--- config.mk ---
export PLATFORM = ihp-sg13g2
export DESIGN_NAME = shift_register_sequencer_flat
export DESIGN_NICKNAME = d
export VERILOG_FILES = /design/src/rtl/shift_register_sequencer_if.sv /design/src/rtl/shift_register_sequencer.sv /design/src/flat_wrapper.sv
export SDC_FILE = /design/constraint.sdc
export NUM_CORES = 1
export LEC_CHECK = 0
export BUFFER_PORTS_ARGS = -buffer_cell sg13g2_buf_4
export CAP_MARGIN = 20
export CORE_ASPECT_RATIO = 1.1
export CORE_MARGIN = 25
export CORE_UTILIZATION = 45
export CTS_CLUSTER_SIZE = 6
export DETAILED_ROUTE_END_ITERATION = 10
export PLACE_DENSITY = 0.69
export SLEW_MARGIN = 10
export SYNTH_ARGS = -nofsm -noshare
export SYNTH_HDL_FRONTEND = slang
export SYNTH_SLANG_ARGS = --single-unit
--- constraint.sdc ---
create_clock -name clk -period 1.3 [get_ports clk]
set_input_delay 0.13 -clock clk [delete_from_list [all_inputs] [get_ports clk]]
set_output_delay 0.13 -clock clk [all_outputs]
set_load 0.01 [all_outputs]
--- src/rtl/shift_register_sequencer_if.sv ---
// -----------------------------------------------------------------------------
// shift_register_sequencer_if
//   Word-level handshakes of the shift-register sequencer.
//   tx side : tx_valid / tx_ready / tx_data  (words to serialise into the chain)
//   rx side : rx_valid / rx_ready / rx_data  (words reassembled from the chain)
//   modport master : the word producer/consumer (drives tx_valid, tx_data, rx_ready)
//   modport slave  : the sequencer itself
// -----------------------------------------------------------------------------
interface shift_register_sequencer_if #(
    parameter int W = 8
);
    logic         tx_valid;
    logic         tx_ready;
    logic [W-1:0] tx_data;
    logic         rx_valid;
    logic         rx_ready;
    logic [W-1:0] rx_data;

    modport master (
        output tx_valid, tx_data, rx_ready,
        input  tx_ready, rx_valid, rx_data
    );

    modport slave (
        input  tx_valid, tx_data, rx_ready,
        output tx_ready, rx_valid, rx_data
    );
endinterface

--- src/rtl/shift_register_sequencer.sv ---
// -----------------------------------------------------------------------------
// shift_register_sequencer
//   Sequences an external enable-gated SISO shift-register chain of DEPTH
//   stages. A word accepted on the tx handshake is driven LSB-first onto sin
//   for W cycles, followed by DEPTH zero-fill cycles. The chain output sout is
//   captured during the last W of those W+DEPTH shift cycles, and the
//   reassembled word is presented on the rx handshake.
//
// Parameters : W     - word width (>=1)
//              DEPTH - stages in the sequenced chain (>=1)
// Ports      : clk      - rising-edge clock shared with the chain
//              clear    - synchronous active-high reset
//              bus      - tx/rx word handshakes (slave modport)
//              sin      - serial bit into chain stage 0
//              shift_en - chain shifts on this clk edge when high
//              sout     - serial output of the last chain stage
//              busy     - high while shifting or holding a captured word
//              err      - (SHIFT_REGISTER_SEQUENCER_CHECK_EN only) captured
//                         word differs from the transmitted word; valid with
//                         rx_valid
// Build option: define SHIFT_REGISTER_SEQUENCER_CHECK_EN to add the err
//               output and its loopback comparator.
// -----------------------------------------------------------------------------
module shift_register_sequencer #(
    parameter int W     = 8,
    parameter int DEPTH = 4
) (
    input  logic                          clk,
    input  logic                          clear,
    shift_register_sequencer_if.slave     bus,
    output logic                          sin,
    output logic                          shift_en,
    input  logic                          sout,
`ifdef SHIFT_REGISTER_SEQUENCER_CHECK_EN
    output logic                          busy,
    output logic                          err
`else
    output logic                          busy
`endif
);
    localparam int              CW     = $clog2(W + DEPTH + 1);
    localparam logic [CW-1:0]   LAST_C = CW'(W + DEPTH - 1);

    localparam logic [1:0] IDLE  = 2'd0;
    localparam logic [1:0] SHIFT = 2'd1;
    localparam logic [1:0] DONE  = 2'd2;

    logic [1:0]    state_reg, state_next;
    logic [CW-1:0] cnt_reg;
    logic [W-1:0]  shadow_reg;
    logic [W-1:0]  rx_data_reg;

    // Per-bit one-hot helpers: bit_sel picks the shadow bit for this shift
    // cycle (all zero once cnt passes W, giving the zero fill), cap_hit marks
    // the rx bit that sout belongs to in this shift cycle.
    logic [W-1:0]  bit_sel;
    logic [W-1:0]  cap_hit;

    for (genvar gi = 0; gi < W; gi++) begin : g_bits
        assign bit_sel[gi] = shadow_reg[gi] & (cnt_reg == CW'(gi));
        assign cap_hit[gi] = (state_reg == SHIFT) & (cnt_reg == CW'(gi + DEPTH));
    end

    always_comb begin
        state_next = state_reg;
        case (state_reg)
            IDLE:    if (bus.tx_valid)         state_next = SHIFT;
            SHIFT:   if (cnt_reg == LAST_C)    state_next = DONE;
            DONE:    if (bus.rx_ready)         state_next = IDLE;
            default:                           state_next = IDLE;
        endcase
    end

    always_ff @(posedge clk) begin
        if (clear) begin
            state_reg  <= IDLE;
            cnt_reg    <= '0;
            shadow_reg <= '0;
        end else begin
            state_reg <= state_next;
            if (state_reg == IDLE && bus.tx_valid) begin
                shadow_reg <= bus.tx_data;
                cnt_reg    <= '0;
            end else if (state_reg == SHIFT) begin
                cnt_reg <= cnt_reg + CW'(1);
            end
        end
    end

    // Only cycles c >= DEPTH are sampled, so whatever the chain held before
    // this word never reaches rx_data.
    always_ff @(posedge clk) begin
        if (clear) begin
            rx_data_reg <= '0;
        end else begin
            rx_data_reg <= (rx_data_reg & ~cap_hit) | (cap_hit & {W{sout}});
        end
    end

`ifdef SHIFT_REGISTER_SEQUENCER_CHECK_EN
    // The last bit lands in rx_data on the same edge that enters DONE, so the
    // comparison uses sout directly for bit W-1.
    logic [W-1:0] final_word;
    logic         err_reg;

    always_comb begin
        final_word        = rx_data_reg;
        final_word[W-1]   = sout;
    end

    always_ff @(posedge clk) begin
        if (clear) begin
            err_reg <= 1'b0;
        end else if (state_reg == SHIFT && cnt_reg == LAST_C) begin
            err_reg <= (final_word != shadow_reg);
        end else if (state_reg == DONE && bus.rx_ready) begin
            err_reg <= 1'b0;
        end
    end

    assign err = err_reg;
`endif

    assign sin          = (state_reg == SHIFT) & (|bit_sel);
    assign shift_en     = (state_reg == SHIFT);
    assign bus.tx_ready = (state_reg == IDLE);
    assign bus.rx_valid = (state_reg == DONE);
    assign bus.rx_data  = rx_data_reg;
    assign busy         = (state_reg == SHIFT) | (state_reg == DONE);

endmodule

--- src/flat_wrapper.sv ---
// flat-port wrapper written by rule: the top's interface ports become plain ports
module shift_register_sequencer_flat 
#(
    parameter int W     = 8,
    parameter int DEPTH = 4
)
  (clk, clear, sin, shift_en, sout, busy, bus_tx_valid, bus_tx_data, bus_rx_ready, bus_tx_ready, bus_rx_valid, bus_rx_data);
  shift_register_sequencer_if #(.W(W)) bus_i ();
  input  logic clk;
  input  logic clear;
  output logic sin;
  output logic shift_en;
  input  logic sout;
  output logic busy;
  input wire logic [$bits(bus_i.tx_valid)-1:0] bus_tx_valid;
  input wire logic [$bits(bus_i.tx_data)-1:0] bus_tx_data;
  input wire logic [$bits(bus_i.rx_ready)-1:0] bus_rx_ready;
  output wire logic [$bits(bus_i.tx_ready)-1:0] bus_tx_ready;
  output wire logic [$bits(bus_i.rx_valid)-1:0] bus_rx_valid;
  output wire logic [$bits(bus_i.rx_data)-1:0] bus_rx_data;
  assign bus_i.tx_valid = bus_tx_valid;
  assign bus_i.tx_data = bus_tx_data;
  assign bus_i.rx_ready = bus_rx_ready;
  assign bus_tx_ready = bus_i.tx_ready;
  assign bus_rx_valid = bus_i.rx_valid;
  assign bus_rx_data = bus_i.rx_data;
  shift_register_sequencer #(.W(W), .DEPTH(DEPTH)) u_core (.clk(clk), .clear(clear), .bus(bus_i), .sin(sin), .shift_en(shift_en), .sout(sout), .busy(busy));
endmodule
==> results of run 1 <==
==> cells in the mapped netlist, drive strengths merged <==
library cell	count	area, sq um
o21ai	2	18.1
dfrbpq	22	1080
a21oi	9	81.6
nand2	18	131
nand2b	1	9.07
mux2	12	218
nor2	3	21.8
or2	1	9.07
xor2	1	14.5
nand4	4	43.5
nor3	4	43.5
nand3b	2	25.4
and2	2	18.1
inv	1	5.44
nor2b	14	138
a221oi	1	14.5
xnor2	2	29.0
buf	5	68.9
dlygate4sd2	1	14.5
tiehi	1	7.26
nand3	9	81.6
==> kinds of logic after synthesis <==
logic type      Yosys count  synth area share, %
buf+inv                   7                 4.29
xor+xnor                  3                 2.10
mux                      12                 10.5
other cells               1                0.351
flops                    22                 52.1
compound gates           12                 5.52
simple gates             58                 25.2
==> stage by stage <==
step,worst slack [ps],hold WS (ps),total power [mW],utilization (%)
finish,138,79.1,1.26,60.1
global route,30.6,56.9,1.31,60.1
CTS,108,74.1,1.27,60.1
detailed placement,242,291,1.05,58.8
global placement,276,286,1.05,58.8
floorplan,415,189,1.01,-
==> per-layer routing <==
| layer | share of wire [%] | GRT usage [%] | wire length [um] |
|---|---|---|---|
| Metal2 | 57 | 9.85 | 2040 |
| Metal4 | 1.6 | 0 | 56 |
| Metal3 | 41 | 5.74 | 1460 |
| Metal5 | 0 | 0 | 0 |
==> area by class of cell <==
cell class	instances	area, sq um	area share, %
Clock inverter	2	10.9	0.417
Multi-Input combinational cell	85	896	34.4
Clock buffer	5	45.4	1.74
Inverter	1	5.44	0.209
Timing Repair Buffer	32	414	15.9
Sequential cell	22	1080	41.3
Tie cell	22	160	6.12
==> power breakdown <==
part / total (mW) / internal (mW) / switching [mW]
combinational: 0.0955 / 0.0466 / 0.0489
sequential: 0.937 / 0.929 / 0.00795
clock: 0.229 / 0.0816 / 0.147
total: 1.26 / 1.06 / 0.204
==> worst max-delay path: stages (launching register included) <==
cell      delay, ps
dfrbpq_1        280
mux2_1          200
nand3b_1         50
nand4_1         120
and2_1          110
buf_4            80
==> how the worst max path moves through the flow <==
stage / end / slack (ps) / cells after the start
finish: sin / 140 / 5
CTS: sin / 110 / 5
detailed placement: u_core.bus.rx_data[1] / 240 / 5
global route: sin / 30 / 5
global placement: u_core.bus.rx_data[5] / 280 / 5
floorplan: u_core.cnt_reg[3] / 420 / 5
==> impl_metrics.json, run 1 <==
{
  "required_ps": 1170,
  "netlist_area_sq_um": 2070,
  "finClkSkew_ps": 6.10,
  "drv_cap": 0,
  "grtUsageTotal_pct": 3.78,
  "place_area_sq_um": 2550,
  "dp_hpwl_mm": 2.90,
  "worst_slew_pin_slew_ps": 209,
  "most-common-layout-cells": "25 x buf_4, 22 x dfrbpq_1, 22 x tiehi",
  "first_global_vias": 856,
  "nets": 182,
  "instances_no_fill": 169,
  "slew_headroom_pct": 91.7,
  "post-place-cells": 162,
  "holdBufCountCts": 0,
  "drcViolationCount": 0,
  "fin_crit_sh_pct": 89.4,
  "die_h_um": 121,
  "wl_per_cell_um": 21.0,
  "cts-root-buf": "buf_2",
  "htree_levels": 2,
  "nWellTaps": 0,
  "final_common_cell": "buf_4",
  "cts_sinks": 22,
  "worstSkewPairLatency_ps": 200,
  "cp_max_fo": 7,
  "wirelength_mm": 3.55,
  "reg2reg_slack_ps": 200,
  "clk_pin_slew_ps": 60,
  "r2r_cells": 5,
  "p_per_area_nw_per_um2": 483,
  "antenna_cells": 0,
  "cts_setup_buffers": 0,
  "crit_path_end_kind": "primary output",
  "hold_path_end": "u_core.cnt_reg[0]",
  "status": "finished, final reports clean",
  "gr-total-overflow": 0,
  "ys_seq_elements": 22,
  "slew_violations": 0,
  "synth_cell_types": 26,
  "rsz0062_at_grt": "no",
  "cts_inserted_buffers": 5,
  "drv_fanout": 0,
  "detail_route.iter0.violations": 54,
  "start_kind": "flip-flop",
  "core_area_sq_um": 4340,
  "finalSetupViolCount": 0,
  "fmax_mhz": 860,
  "vias": 852,
  "peakVddDrop_v": 0.00360,
  "fin_crit_ps": 1160,
  "place_congestion": 0.489,
  "synthCells": 115,
  "syn_area_per_cell_sq_um": 18.0,
  "hold_start": "clear",
  "r2r_end": "u_core.bus.rx_data[1]",
  "hold_viol_final": 0,
  "antenna_found_initial": 0,
  "hold_path_class": "input port to flip-flop",
  "portBuffers": 25,
  "leakage_nw": 119,
  "dr.pass1.iters": 4,
  "crit_start": "u_core.cnt_reg[1]",
  "via_per_inst": 5.04,
  "clockBufferDepth": 2,
  "worstPathArrival_ps": 1030,
  "drive_gt1_share_pct": 20.1,
  "detail-route-antenna-nets": 0,
  "filler_cell_count": 252,
  "tns_ps": 0,
  "grt_max_degree": 9,
  "r2r_start": "u_core.state_reg[0]",
  "syn2layout_area_growth_pct": 26.0,
  "crit_type": "flip-flop to primary output",
  "grt_pass1_wl_mm": 5.51,
  "dieWidth_um": 115,
  "min_delay_path_depth": 2,
  "postCtsResizedCells": 0,
  "yosys_warnings": 1,
  "ios": 26,
  "dieArea_sq_um": 13900,
  "row_count": 18,
  "ys_seq_area_share_pct": 52.1,
  "initial_core_util_pct": 47.7,
  "cts_tree": "done",
  "final_cell_area_sq_um": 2610
}
No activity file was read; power rests on OpenSTA's default activity.
==> run 2, diff against run 1 <==
==> constraint.sdc (replaced) <==
create_clock -name clk -period 1.3 [get_ports clk]
set_input_delay 0 -clock clk [delete_from_list [all_inputs] [get_ports clk]]
set_output_delay 0 -clock clk [all_outputs]
set_load 0.01 [all_outputs]
==> run 2 against run 1 <==
Effect of this change: flip-flop and latch count is the same; largest cell class unchanged; global-route usage grew 0.22 points; final cell count grew 6.5%; core utilization grew 4.2 points.
==> impl_metrics.json, run 2 (synthesized netlist as in run 1, its figures left out) <==
{
  "status": "finished, final reports clean",
  "swShare_pct": 16.2,
  "grtUsageTotal_pct": 4.00,
  "worst_slew_pin_slew_ps": 216,
  "row_count": 18,
  "power_mw": 1.28,
  "wl_per_cell_um": 20.4,
  "tns_ps": 0,
  "rsz0062_at_grt": "no",
  "place_congestion": 0.483,
  "crit_type": "flip-flop to primary output",
  "fin_crit_sh_pct": 87.4,
  "antenna_cells": 0,
  "fin_crit_ps": 1140,
  "dr.pass1.iters": 4,
  "required_ps": 1300,
  "dp_hpwl_mm": 2.99,
  "portBuffers": 25,
  "drive_gt1_share_pct": 19.4,
  "gr-total-overflow": 0,
  "utilization_pct": 64.2,
  "dieWidth_um": 115,
  "metal4_length_um": 45,
  "start_kind": "flip-flop",
  "instances_no_fill": 180,
  "post-place-cells": 162,
  "die_h_um": 121,
  "pwr-share-seq_pct": 73.0,
  "slew_violations": 0,
  "htree_levels": 2,
  "postCtsResizedCells": 0,
  "ios": 26,
  "pwr-share-comb_pct": 9.1,
  "cts-root-buf": "buf_2",
  "crit_path_end_kind": "primary output",
  "p_per_area_nw_per_um2": 460,
  "filler_cell_count": 221,
  "clk_pin_slew_ps": 70,
  "place_area_sq_um": 2550,
  "most-common-layout-cells": "25 x buf_4, 22 x dfrbpq_1, 22 x tiehi",
  "worstPathArrival_ps": 1140,
  "top_layer": "Metal4",
  "grt_pass1_wl_mm": 5.90,
  "grt_max_degree": 9,
  "worstSkewPairLatency_ps": 200,
  "hold_viol_final": 0,
  "wl_metal2_mm": 2.16,
  "p_int_mw": 1.08,
  "cp_max_fo": 7,
  "via_per_inst": 4.83,
  "core_area_sq_um": 4340,
  "dieArea_sq_um": 13900,
  "wirelength_mm": 3.67,
  "metal3_length_mm": 1.46,
  "power_switching_uw": 207,
  "nWellTaps": 0,
  "cts_sinks": 22,
  "vias": 870,
  "drv_cap": 0,
  "finClkSkew_ps": 13.6,
  "antenna_found_initial": 0,
  "initial_core_util_pct": 47.7,
  "clockBufferDepth": 2,
  "first_global_vias": 928,
  "fmax_mhz": 880,
  "hold_path_class": "input port to flip-flop",
  "slew_headroom_pct": 91.4,
  "drv_fanout": 0,
  "leakage_nw": 114,
  "finalSetupViolCount": 0,
  "final_common_cell": "buf_4",
  "final_cell_area_sq_um": 2790,
  "syn2layout_area_growth_pct": 34.8,
  "peakVddDrop_v": 0.00551,
  "detail_route.iter0.violations": 46,
  "drcViolationCount": 0,
  "nets": 193,
  "cts_inserted_buffers": 5,
  "cts_tree": "done",
  "detail-route-antenna-nets": 0,
  "pwr-share-clk_pct": 17.8
}
## run 2: cell types whose count changed in the layout (fill, tap and decap cells not counted), sizes merged
cell	previous run	this run
dlygate4sd3	0	11
## run 2: stage by stage
stage	hold WS (ps)	setup WS (ps)
after floorplan	58.7	415
after global placement	141	280
after detailed placement	143	230
after CTS	67.4	133
after global routing	55.3	56.5
final	72.4	163
## run 2: worst paths after layout
check                        from               endpoint  slack, ps  cells after the start
max             u_core.cnt_reg[1]                    sin        160                      6
min reg2reg  u_core.shadow_reg[6]   u_core.shadow_reg[6]        300                      2
min                          sout  u_core.bus.rx_data[7]         70                      3
max reg2reg   u_core.state_reg[0]  u_core.bus.rx_data[5]        190                      5
## run 2: area by class of cell
type	count	area, sq um	share of cell area (%)
flip-flops and latches	22	1080	38.6
multi-input cells	85	896	32.1
repair buffers	43	595	21.3
tie cells	22	160	5.72
clock buffers	5	45.4	1.63
clock inverters	2	10.9	0.390
inverters	1	5.44	0.195
## run 2: critical path, cell delays in order, from the launching register on
cell and delay (ps):
dfrbpq_1 260, buf_2 160, mux2_1 180, nand3_1 40, nand4_1 100, and2_1 110, buf_4 80
## run 2: routing by layer
layer | track usage (%) | vias up
Metal4 | 0 | 0
Metal2 | 10.5 | 341
Metal1 | - | 518
Metal5 | 0 | -
Metal3 | 5.98 | 11
## run 2: repair_timing
action / 4_1_cts / 5_1_grt
hold buffers: 11 / 0
endpoints found under the hold margin: 10 / 0
setup buffers: 0 / 0
## run 2: power by group through the flow
stage	Sequential [mW]	Clock, mW	Combinational [mW]
finish	0.937	0.229	0.117
global route	0.936	0.257	0.131
CTS	0.936	0.236	0.117
detailed placement	0.955	0	0.0959
global placement	0.954	0	0.0946
floorplan	0.952	0	0.0609
==> run 3, diff against run 2 <==
- ABC_AREA: default -> 1
==> run 3 against run 2 <==
Effect of this change: final cell count grew 12%; register-to-register slack gained 200 ps; sequential share of layout area grew 0.41 points; non-clock buffer count shrank 2; area after synthesis shrank 3.5%; hold slack lost 45 ps; via count grew 11%; clock skew shrank 11 ps; critical path depth grew 1; total power grew 0.66%.
==> impl_metrics.json, run 3 <==
{
  "tns_ps": 0,
  "core_area_sq_um": 4280,
  "synth_area_leaders": "dfrbpq_1 54%, a21oi_1 9.5%, o21ai_1 7.7%",
  "drcViolationCount": 0,
  "dr.pass1.iters": 4,
  "clockBufferDepth": 2,
  "hold_viol_final": 0,
  "postCtsResizedCells": 0,
  "syn_area_per_cell_sq_um": 14.8,
  "yosys.area.top_type": "dfrbpq_1",
  "fin_crit_sh_pct": 82.3,
  "rsz0062_at_grt": "no",
  "cts_tree": "done",
  "p_per_area_nw_per_um2": 467,
  "crit_start": "u_core.cnt_reg[1]",
  "antenna_found_initial": 0,
  "slew_violations": 0,
  "crit_end": "sin",
  "crit_path_end_kind": "primary output",
  "finalSetupViolCount": 0,
  "synthCells": 135,
  "worstPathArrival_ps": 1070,
  "detail_route.iter0.violations": 59,
  "r2r_start": "u_core.state_reg[0]",
  "worstSkewPairLatency_ps": 200,
  "reg2reg_slack_ps": 390,
  "ys.flop_type": "dfrbpq_1",
  "dieArea_sq_um": 13600,
  "place_congestion": 0.474,
  "syn2layout_area_growth_pct": 38.2,
  "cts_sinks": 22,
  "dieWidth_um": 114,
  "vias": 963,
  "initial_core_util_pct": 46.7,
  "required_ps": 1300,
  "htree_levels": 2,
  "finClkSkew_ps": 2.89,
  "r2r_end": "u_core.shadow_reg[6]",
  "r2r_cells": 5,
  "wl_metal2_mm": 2.15,
  "synth_common_cells": "23 x inv_1, 22 x dfrbpq_1, 21 x a21oi_1",
  "drv_cap": 0,
  "nWellTaps": 0,
  "gr-total-overflow": 0,
  "cp_max_fo": 6,
  "ys_seq_elements": 22,
  "first_global_vias": 988,
  "cts-root-buf": "buf_2",
  "post-place-cells": 184,
  "netlist.area_leader.share_pct": 54.0,
  "hold_start": "bus_tx_valid",
  "drv_fanout": 0,
  "hold_path_class": "input port to flip-flop",
  "metal3_length_mm": 1.39,
  "start_kind": "flip-flop",
  "worst_slew_pin_slew_ps": 181,
  "row_count": 18,
  "peakVddDrop_v": 0.00289,
  "grt_max_degree": 9,
  "drive_gt1_share_pct": 20.3,
  "yosys_warnings": 1,
  "fin_crit_ps": 1070,
  "nets": 215,
  "status": "finished, final reports clean",
  "synth_cell_types": 18,
  "fmax_mhz": 935,
  "die_h_um": 120,
  "detail-route-antenna-nets": 0,
  "ys_seq_area_share_pct": 54.0,
  "instances_no_fill": 202,
  "netlist_area_sq_um": 2000,
  "synth.most_common_cell": "inv_1",
  "antenna_cells": 0,
  "most-common-layout-cells": "25 x inv_1, 25 x buf_4, 22 x dfrbpq_1, 22 x tiehi, 21 x a21oi_1",
  "via_per_inst": 4.77,
  "ios": 26,
  "wirelength_mm": 3.63,
  "wl_per_cell_um": 18.0,
  "slew_headroom_pct": 92.8,
  "dp_hpwl_mm": 2.94,
  "grtUsageTotal_pct": 4.12,
  "portBuffers": 25,
  "crit_type": "flip-flop to primary output",
  "metal4_length_um": 86,
  "cts_inserted_buffers": 5,
  "grt_pass1_wl_mm": 5.87,
  "leakage_nw": 109,
  "clk_pin_slew_ps": 60
}
[run 3: cell count changes in the layout (fill, tap and decap cells not counted), sizes merged, moves of 4 or more]
cell and change:
nand4 -4, nor2 +11, inv +25, o21ai +15, nand3 -4, a21oi +12, mux2 -12, nor2b -13
[run 3: worst min-delay path by stage]
stage,endpoint,slack [ps],depth (start not counted)
floorplan,u_core.state_reg[0],50,1
global placement,u_core.state_reg[0],140,2
detailed placement,u_core.state_reg[0],140,2
CTS,u_core.state_reg[1],0.2,3
global route,u_core.state_reg[0],10,3
finish,u_core.shadow_reg[0],30,3
[run 3: power by group]
group          internal (mW)  switching, mW
combinational         0.0630         0.0604
sequential             0.938        0.00892
clock                 0.0813          0.139
[run 3: timing repair]
item | CTS | global route
setup buffers | 0 | 0
hold buffers | 8 | 3
hold endpoints to repair | 9 | 4
[run 3: worst max-delay path: stages (launching register included)]
cell      delay [ps]
dfrbpq_1         250
nand2_1          150
inv_1             80
nand3_1           90
nand2_1           50
nor2_1            40
a21oi_1           80
buf_4            120
[run 3: cells by family after synthesis]
group,Yosys count,synth area share (%)
xor+xnor,1,0.727
buf+inv,28,8.72
flops,22,54.0
other cells,1,0.363
simple gates,45,19.0
compound gates,38,17.3
[run 3: area by class of cell]
class,count,area (sq um)
tie cells,22,160
clock inverters,2,10.9
multi-input cells,84,738
inverters,26,151
repair buffers,41,579
flip-flops and latches,22,1080
fillers,236,1520
clock buffers,5,45.4
[run 3: per-stage QoR]
step                      total power, mW  hold WS [ps]  utilization (%)  worst slack, ps  cell area (sq um)
after global placement               1.06           140             59.0              429               2530
after floorplan                      1.02          52.7                -              526               2150
after CTS                            1.29         0.194             63.4              203               2710
after detailed placement             1.07           138             59.0              415               2530
final                                1.29          27.7             64.5              230               2760
after global routing                 1.35          14.9             64.5             86.7               2760
[run 3: routing by layer]
metal | vias up | global-route usage, % | share of wire [%]
Metal3 | 12 | 5.68 | 38
Metal2 | 390 | 11.5 | 59
Metal5 | - | 0 | 0
Metal4 | 0 | 0 | 2.4
Metal1 | 561 | - | -
